`src/rtl/shift_unit.sv`:
```
// Multi-cycle sll/srl/sra/ror shifter: one bit per clock, done pulse on completion.
// Define SHIFT_UNIT_FAST_EN to step by 4 positions while at least 4 remain.
module shift_unit #(
  parameter int WIDTH = 32,
  parameter int SHW   = 5
) (
  input  logic             clk,
  input  logic             rst,
  input  logic             start,
  input  logic [1:0]       op,
  input  logic [WIDTH-1:0] operand,
  input  logic [SHW-1:0]   shamt,
  output logic             busy,
  output logic             done,
  output logic [WIDTH-1:0] result
);

  localparam logic [0:0] IDLE  = 1'b0;
  localparam logic [0:0] SHIFT = 1'b1;

  localparam logic [1:0] OP_SLL = 2'b00;
  localparam logic [1:0] OP_SRL = 2'b01;
  localparam logic [1:0] OP_SRA = 2'b10;

  logic [0:0]       state_reg;
  logic [SHW-1:0]   cnt_reg;
  logic [1:0]       op_reg;
  logic [WIDTH-1:0] result_reg;
  logic             done_reg;

  function automatic logic [WIDTH-1:0] step1(input logic [1:0] o, input logic [WIDTH-1:0] v);
    case (o)
      OP_SLL:  step1 = {v[WIDTH-2:0], 1'b0};
      OP_SRL:  step1 = {1'b0, v[WIDTH-1:1]};
      OP_SRA:  step1 = {v[WIDTH-1], v[WIDTH-1:1]};
      default: step1 = {v[0], v[WIDTH-1:1]};
    endcase
  endfunction

`ifdef SHIFT_UNIT_FAST_EN
  function automatic logic [WIDTH-1:0] step4(input logic [1:0] o, input logic [WIDTH-1:0] v);
    case (o)
      OP_SLL:  step4 = {v[WIDTH-5:0], 4'b0000};
      OP_SRL:  step4 = {4'b0000, v[WIDTH-1:4]};
      OP_SRA:  step4 = {{4{v[WIDTH-1]}}, v[WIDTH-1:4]};
      default: step4 = {v[3:0], v[WIDTH-1:4]};
    endcase
  endfunction
`endif

  always_ff @(posedge clk or posedge rst) begin
    if (rst) begin
      state_reg  <= IDLE;
      cnt_reg    <= '0;
      op_reg     <= '0;
      result_reg <= '0;
      done_reg   <= 1'b0;
    end else begin
      done_reg <= 1'b0;
      case (state_reg)
        IDLE: begin
          if (start) begin
            result_reg <= operand;
            cnt_reg    <= shamt;
            op_reg     <= op;
            state_reg  <= SHIFT;
          end
        end
        default: begin
          // Amounts >= WIDTH are not clamped; stepping naturally saturates or wraps.
          if (cnt_reg == '0) begin
            state_reg <= IDLE;
            done_reg  <= 1'b1;
`ifdef SHIFT_UNIT_FAST_EN
          end else if (cnt_reg >= SHW'(4)) begin
            result_reg <= step4(op_reg, result_reg);
            cnt_reg    <= cnt_reg - SHW'(4);
`endif
          end else begin
            result_reg <= step1(op_reg, result_reg);
            cnt_reg    <= cnt_reg - SHW'(1);
          end
        end
      endcase
    end
  end

  assign busy   = (state_reg == SHIFT);
  assign done   = done_reg;
  assign result = result_reg;

endmodule
```
`config.mk`:
```
export PLATFORM = asap7
export DESIGN_NAME = shift_unit
export DESIGN_NICKNAME = d
export VERILOG_FILES = /design/src/rtl/shift_unit.sv
export SDC_FILE = /design/constraint.sdc
export NUM_CORES = 1
export LEC_CHECK = 0
export CORE_MARGIN = 1
export CORE_UTILIZATION = 45
export CORNER = BC
export DETAILED_ROUTE_END_ITERATION = 10
export DONT_BUFFER_PORTS = 1
export PLACE_DENSITY = 0.6
export SLEW_MARGIN = 10
export SYNTH_ARGS = -nofsm -noshare
export SYNTH_HDL_FRONTEND = slang
export SYNTH_SLANG_ARGS = --single-unit
```
`constraint.sdc`:
```
# times in ps, capacitances in fF
create_clock -name clk -period 530 [get_ports clk]
set_clock_uncertainty 10 [all_clocks]
set_input_delay 79.5 -clock clk [delete_from_list [all_inputs] [get_ports clk]]
set_output_delay 79.5 -clock clk [all_outputs]
set_load 10 [all_outputs]
```
==> flow_summary.toml, run 1 <==
[setup_path]
regToRegStartpoint = "op_reg[1]"
cp_max_fo = 34
rr_worst_depth = 4
cp-startpoint = "op_reg[1]"
timing.reg2reg.setup_slack_ps = 246
critPathBufInv = 0
cp.depth = 4
start_kind = "flop"
rr_endpoint = "result[1]"
critical_path_arrival_ps = 312
crit_type = "flop to flop"
endpoint_kind = "flop"
cpMaxStageDelayCell = "DFFASRHQNx1"
cp_data_required_time_ps = 558
slowest_delay_ps = 115
cp-endpoint = "result[1]"
path_delay_family = "flip-flops"
crit_chain = "NAND2x2 > AO221x1 > OA211x2 > NOR2x2"

[synthesis]
synth_cell_types = 22
yosysWarnings = 1
mappedNetlistArea_um2 = 44.9
synth_simple_gate_area_frac = 0.284
synth_compound_area_frac = 0.257
synth_area_leader_cell = "DFFASRHQNx1"
async_flop_share = 1.00
synthXorXnorAreaFrac = 0
yosysMostFrequentCell = "INVx1"
syn_avg_cell_area_um2 = 0.126
synth_area_leaders = "DFFASRHQNx1 (35%), OA211x2 (11%), AND3x1 (8.6%), AO221x1 (6.5%), NAND2x1 (5.8%)"
syn_inst = 357
synthAdderAreaFrac = 0
synth_common_cells = "INVx1 (57), AND3x1 (44), DFFASRHQNx1 (41), OA211x2 (41), NAND2x1 (30)"
ys_seq_elements = 41
synth_comb_area_leader = "simple AND/OR/NAND/NOR gates"
synth_top_area_frac = 0.346
ys_seq_area_frac = 0.346
ys.flop_type = "DFFASRHQNx1"

[cts]
htreeDepth = 2
clk_path_buf_depth = 2
hold_buffers = 0
cts_sinks = 41
cts_buffers = 5
cts_tree = "built"
post_cts_resized = 0
insertion_delay_ps = 40
clk_pin_slew_worst_paths_ps = 27
cts_setup_buffers = 0
ctsRootBufferMaster = "BUFx2"

[placement]
dp.cells = 439
io_buffers = 0
post-place-ws_ps = 256
dp_hpwl_um = 583
routabilityCongestion = 0.515

[sta]
rsz0062_at_grt = "false"
finalSetupViolCount = 0
setup_ws_ps = 246
fin_crit_sh = 0.537
max_freq_ghz = 3.52
hold_viol_final = 0
fin_crit_ps = 284
final_max_slew_viol_count = 0
slew_headroom = 0.432
worst_pin_slew_ps = 182
finalSetupTns_ps = 0

[detailed_routing]
wl_um = 901
ant_nets = 0
wire_per_inst_um = 2.02
vias_per_cell = 7.35
dr.pass1.iters = 4
route.vias.total = 3276
initialDrtViolationCount = 103
route.detailed.drc = 0

[final_layout]
drive_gt1_frac = 0.262
num_antenna_cells = 0
syn_to_final_growth_pct = 4.71
largest_reg_flops = 32
stdcell_count = 446
layout.nets = 416

[pwr]
powerDensity_nw_per_um2 = 21800
ir_drop_v = 0.00504
power_leakage_nw = 23.9

[global_route]
grt_pass1_wl_um = 1450
gr-total-overflow = 0
grt_max_degree = 58
grt_use_total = 0.0750
grt_pass1_vias = 3042

[outcome]
status = "complete, no violations"

[floorplanning]
die_width_um = 12.0
initial_core_util = 0.465
die_h_um = 12.0
num_rows = 36
die_area_um2 = 144
core_area_um2 = 96.6
io_pins = 76

[flow_run]
cap_violations = 0

[worst_hold_path]
min_path_type = "input pin to flop"
cells by family (layout without fill, tap and decap cells):
kind of cell | Yosys count | after routing
other | 1 | 41
AO/OA/AOI/OAI | 100 | 100
buffers and inverters | 89 | 66
AND/OR/NAND/NOR | 126 | 126
flip-flops | 41 | 41
per-stage QoR:
| stage | hold WS [ps] | power (mW) | area, um2 | util |
|---|---|---|---|---|
| after detailed placement | 44.2 | 0.971 | 46.4 | 0.481 |
| after global routing | 25.6 | 1.06 | 47.0 | 0.487 |
| final | 28.4 | 1.03 | 47.0 | 0.487 |
| after CTS | 27.3 | 1.03 | 47.0 | 0.487 |
| after global placement | 43.2 | 0.968 | 46.4 | 0.481 |
| after floorplan | 38.4 | 0.953 | 46.7 | - |
layout by cell type (no fill, tap or decap):
| master | instances |
|---|---|
| BUFx8 | 1 |
| OAI21x1 | 2 |
| NOR2x2 | 17 |
| OR3x1 | 14 |
| NAND2x1 | 30 |
| AND3x1 | 44 |
| AO221x1 | 20 |
| NAND2x2 | 9 |
| BUFx2 | 6 |
| OA211x2 | 41 |
| BUFx3 | 2 |
| AO21x1 | 20 |
| AND4x1 | 2 |
| TIEHIx1 | 41 |
| NOR2x1 | 5 |
| AND5x2 | 1 |
| OR2x2 | 1 |
| INVx1 | 57 |
| OA21x2 | 16 |
| DFFASRHQNx1 | 41 |
| AND2x2 | 3 |
| OA31x2 | 1 |
where the power goes:
part           switching [mW]  internal, mW
Clock                  0.0371        0.0237
Combinational           0.382         0.262
Sequential              0.109         0.212
Total                   0.528         0.498
routing by layer:
metal / GRT usage / up-vias / wire, um
M1: - / 1219 / -
M2: 0.177 / 1812 / 355
M3: 0.138 / 196 / 413
M4: 0.0261 / 47 / 88
M5: 0.0283 / 2 / 44
M6: 0 / 0 / 0
M7: 0 / - / 0
how the worst min path moves through the flow:
| stage | start | to | slack, ps | cells after the start |
|---|---|---|---|---|
| final | shamt[4] | cnt_reg[4] | 28 | 1 |
| after global routing | shamt[4] | cnt_reg[4] | 26 | 1 |
| after CTS | shamt[4] | cnt_reg[4] | 27 | 1 |
| after detailed placement | result[31] | result[31] | 44 | 2 |
| after global placement | result[31] | result[31] | 43 | 2 |
| after floorplan | result[31] | result[31] | 38 | 2 |
cell type report:
cell class,instances,area [um2]
fillers,571,49.6
multi-input cells,226,24.3
flip-flops and latches,41,15.5
inverters,57,2.49
well taps,72,2.10
tie cells,41,1.79
clock buffers,7,0.612
repair buffers,2,0.175
Note: power is estimated with default switching activity, not from simulation.
==> inputs of run 2 (changes only) <==
- PLACE_DENSITY: 0.6 -> 0.62
- clock period: 530 -> 250 ps (I/O delays scaled with it)
==> run 2 against run 1 <==
Sequential power increased by 94%. Die area unchanged. Wire length increased by 2.9%. Sequential cell count unchanged. Largest cell class unchanged.
==> flow_summary.toml, run 2 (synthesis results as in run 1) <==
[sta]
max_freq_ghz = 4.34
setup_ws_ps = 19.4
fin_crit_sh = 0.922
hold_viol_final = 0
final_max_slew_viol_count = 0
finalSetupTns_ps = 0
finalSetupViolCount = 0
worst_pin_slew_ps = 130
slew_headroom = 0.593
fin_crit_ps = 231
rsz0062_at_grt = "false"

[cts]
ctsRootBufferMaster = "BUFx2"
cts_tree = "built"
cts_sinks = 41
cts_buffers = 5
clk_pin_slew_worst_paths_ps = 28
htreeDepth = 2
insertion_delay_ps = 40
post_cts_resized = 0
clk_path_buf_depth = 2
cts_setup_buffers = 0

[final_layout]
layout.nets = 434
largest_reg_flops = 32
stdcell_count = 464
final_cell_mix = "INVx1 (57), AND3x1 (44), OA211x2 (41), DFFASRHQNx1 (41), TIEHIx1 (41)"
drive_gt1_frac = 0.296
fillCellCount = 580
final_common_cell = "INVx1"
syn_to_final_growth_pct = 8.09
post-route-cell-area_um2 = 48.5
num_antenna_cells = 0

[setup_path]
slowest_delay_ps = 64
critPathBufInv = 2
crit_chain = "INVx1 > BUFx3"
endpoint_kind = "primary output"
critical_path_arrival_ps = 183
cp_max_fo = 14
path_delay_family = "buffers and inverters"
cpMaxStageDelayCell = "DFFASRHQNx1"
start_kind = "flop"
crit_type = "flop to primary output"
cp_data_required_time_ps = 203

[worst_hold_path]
min_path_type = "input pin to flop"

[floorplanning]
core_area_um2 = 96.6
die_area_um2 = 144
initial_core_util = 0.465
die_h_um = 12.0
num_rows = 36
io_pins = 76
die_width_um = 12.0

[flow_run]
cap_violations = 0

[pwr]
power_leakage_nw = 25.1
powerDensity_nw_per_um2 = 45700
switching_share = 0.513
pwr-share-comb = 0.661
p_int_mw = 1.08
total_power_mw = 2.22
pwr-share-seq = 0.281
power_frac_clock = 0.058
power.switching_mw = 1.14
ir_drop_v = 0.0111

[placement]
post-place-ws_ps = 37.1
dp_hpwl_um = 641
dp.cells = 449
place_area_um2 = 47.3
io_buffers = 0
routabilityCongestion = 0.511

[detailed_routing]
wl_um = 927
ant_nets = 0
vias_per_cell = 7.32
wire_per_inst_um = 2.00
route.vias.total = 3396
dr.pass1.iters = 5
initialDrtViolationCount = 107
route.detailed.drc = 0

[global_route]
grt_pass1_vias = 3124
grt_use_total = 0.0784
grt_pass1_wl_um = 1530
gr-total-overflow = 0
grt_max_degree = 58

[outcome]
status = "complete, no violations"
-- run 2: changes by cell type in the layout (fill, tap and decap cells not counted) --
cell	previous run	this run
BUFx2	6	14
BUFx6f	0	1
BUFx3	2	11
-- run 2: metal layers --
layer  global-route usage  wire length (um)  vias to the layer above
M5                 0.0238                38                        0
M4                 0.0225                88                       46
M1                      -                 -                     1255
M2                  0.185               354                     1868
M3                  0.152               446                      227
M7                      0                 0                        -
M6                      0                 0                        0
-- run 2: final timing paths --
kind | from | endpoint | slack, ps | cells after the start
setup reg to reg | cnt_reg[4] | result[10] | 33 | 4
min in group asynchronous | rst | result[3] | 3 | 1
hold / removal | operand[24] | result[24] | 2 | 3
setup / recovery | busy | busy | 19 | 2
hold reg to reg | result[31] | result[31] | 44 | 2
max in group asynchronous | rst | result[21] | 162 | 2
-- run 2: timing repair --
item                                    4_1_cts  5_1_grt
hold endpoints to repair                      5        2
hold buffers                                  6        2
endpoints found under the setup margin        0        0
-- run 2: tightest hold or removal path, cell delays in order --
cell	delay (ps)
NAND2x1	5
OA211x2	18
NOR2x2	6
-- run 2: area by class of cell --
type / instances / area, um2 / area share
Timing Repair Buffer: 20 / 1.69 / 0.0348
Clock buffer: 7 / 0.612 / 0.0126
Multi-Input combinational cell: 226 / 24.3 / 0.501
Tap cell: 72 / 2.10 / 0.0433
Sequential cell: 41 / 15.5 / 0.320
Inverter: 57 / 2.49 / 0.0514
Tie cell: 41 / 1.79 / 0.0369
-- run 2: power by group through the flow --
stage	combinational, mW	clock (mW)	sequential [mW]
after global placement	1.46	0	0.627
after CTS	1.47	0.131	0.622
after detailed placement	1.46	0	0.630
after global routing	1.52	0.138	0.635
final	1.47	0.129	0.622
after floorplan	1.43	0	0.595
-- run 2: per-stage QoR --
| step | utilization | hold WS, ps |
|---|---|---|
| after global placement | 0.490 | 32.2 |
| final | 0.503 | 1.55 |
| after CTS | 0.501 | 0.0839 |
| after floorplan | - | 30.4 |
| after detailed placement | 0.490 | 32.2 |
| after global routing | 0.503 | 0.559 |
==> inputs of run 3 (changes only) <==
- CORE_UTILIZATION: 45 -> 58
- PLACE_DENSITY: 0.62 -> 0.77
==> run 3 against run 2 <==
Sequential cell count did not move. Count of clock-buffer cells in the layout rose by 1. Cell area is essentially flat. Core utilization up 14 points. Non-clock buffer count is 4 higher. Global-route usage is 1.8 points higher.
==> flow_summary.toml, run 3 (synthesis results as in run 1) <==
[outcome]
status = "complete, no violations"

[sta]
final_max_slew_viol_count = 0
setup_ws_ps = 27.5
whs_ps = 1.93
finalSetupTns_ps = 0
max_freq_ghz = 4.49
fin_crit_sh = 0.890
worst_pin_slew_ps = 104
fin_crit_ps = 222
rsz0062_at_grt = "false"
hold_viol_final = 0
finalSetupViolCount = 0
slew_headroom = 0.676

[setup_path]
critical_path_arrival_ps = 239
cp_data_required_time_ps = 267
regToRegStartpoint = "cnt_reg[4]"
crit_type = "flop to flop"
start_kind = "flop"
cp_max_fo = 15
rr_endpoint = "result[8]"
timing.reg2reg.setup_slack_ps = 28
rr_worst_depth = 4
cp-startpoint = "cnt_reg[4]"
endpoint_kind = "flop"

[final_layout]
largest_reg_flops = 32
final_cell_mix = "INVx1 (57), AND3x1 (44), OA211x2 (41), DFFASRHQNx1 (41), TIEHIx1 (41)"
syn_to_final_growth_pct = 8.12
layout.nets = 438
final_common_cell = "INVx1"
num_antenna_cells = 0
stdcell_count = 461
drive_gt1_frac = 0.305

[floorplanning]
initial_core_util = 0.594
io_pins = 76
die_width_um = 10.8
die_h_um = 10.8
core_area_um2 = 75.6
num_rows = 32
die_area_um2 = 117

[cts]
ctsRootBufferMaster = "BUFx2"
cts_setup_buffers = 0
cts_buffers = 5
cts_tree = "built"
post_cts_resized = 0
clk_path_buf_depth = 2
cts_sinks = 41
clk_pin_slew_worst_paths_ps = 27
insertion_delay_ps = 39
hold_buffers = 7
htreeDepth = 2

[detailed_routing]
ant_nets = 0
wire_per_inst_um = 1.94
route.vias.total = 3467
wl_um = 896
vias_per_cell = 7.52
initialDrtViolationCount = 158
dr.pass1.iters = 4
route.detailed.drc = 0

[global_route]
gr-total-overflow = 0
grt_use_total = 0.0962
grt_pass1_wl_um = 1450
grt_pass1_vias = 3325
grt_max_degree = 58

[pwr]
p_int_mw = 1.08
powerDensity_nw_per_um2 = 45700
ir_drop_v = 0.00936
total_power_mw = 2.22
power_leakage_nw = 25.2
pwr-share-seq = 0.282
pwr-share-comb = 0.663
power.switching_mw = 1.14
switching_share = 0.515
power_frac_clock = 0.055

[worst_hold_path]
min_path_type = "input pin to flop"
hold_path_depth = 3
worstHoldStart = "operand[18]"
hold_end = "result[18]"

[placement]
dp.cells = 440
dp_hpwl_um = 614
io_buffers = 0
post-place-ws_ps = 34.7
routabilityCongestion = 0.539

[flow_run]
cap_violations = 0
-- run 3: cell types whose count changed in the layout (fill, tap and decap cells not counted), sizes merged --
cell,delta
BUF,+5
-- run 3: worst max-delay path, stage by stage (launching register included) --
cell	delay (ps)
DFFASRHQNx1	70
AND5x2	48
OAI21x1	38
OA21x2	32
NAND2x2	7
-- run 3: through the flow --
stage / util / instance area [um2]
after floorplan: - / 46.7
after global placement: 0.622 / 47.0
after detailed placement: 0.622 / 47.0
after CTS: 0.637 / 48.1
after global routing: 0.642 / 48.6
final: 0.642 / 48.6
-- run 3: layout make-up --
cell class | count | area [um2]
fillers | 463 | 27.0
multi-input cells | 226 | 24.3
flip-flops and latches | 41 | 15.5
inverters | 57 | 2.49
repair buffers | 24 | 1.97
well taps | 64 | 1.87
tie cells | 41 | 1.79
clock buffers | 8 | 0.583
-- run 3: worst max path at each step --
stage and endpoint:
2_1_floorplan result[17], 3_3_place_gp result[10], 3_5_place_dp result[10], 4_1_cts result[8], 5_1_grt result[10], 6_report result[8]
-- run 3: power groups by stage --
| stage | clock [mW] | combinational [mW] | sequential, mW |
|---|---|---|---|
| detailed placement | 0 | 1.46 | 0.631 |
| global placement | 0 | 1.44 | 0.626 |
| floorplan | 0 | 1.43 | 0.595 |
| global route | 0.131 | 1.52 | 0.636 |
| finish | 0.122 | 1.47 | 0.625 |
| CTS | 0.123 | 1.47 | 0.622 |
-- run 3: metal layers --
layer	share of wire	GRT usage	wire length (um)
M2	0.33	0.196	295
M4	0.12	0.0339	104
M3	0.50	0.202	448
M6	0	0	0
M7	0	0	0
M5	0.052	0.0374	47
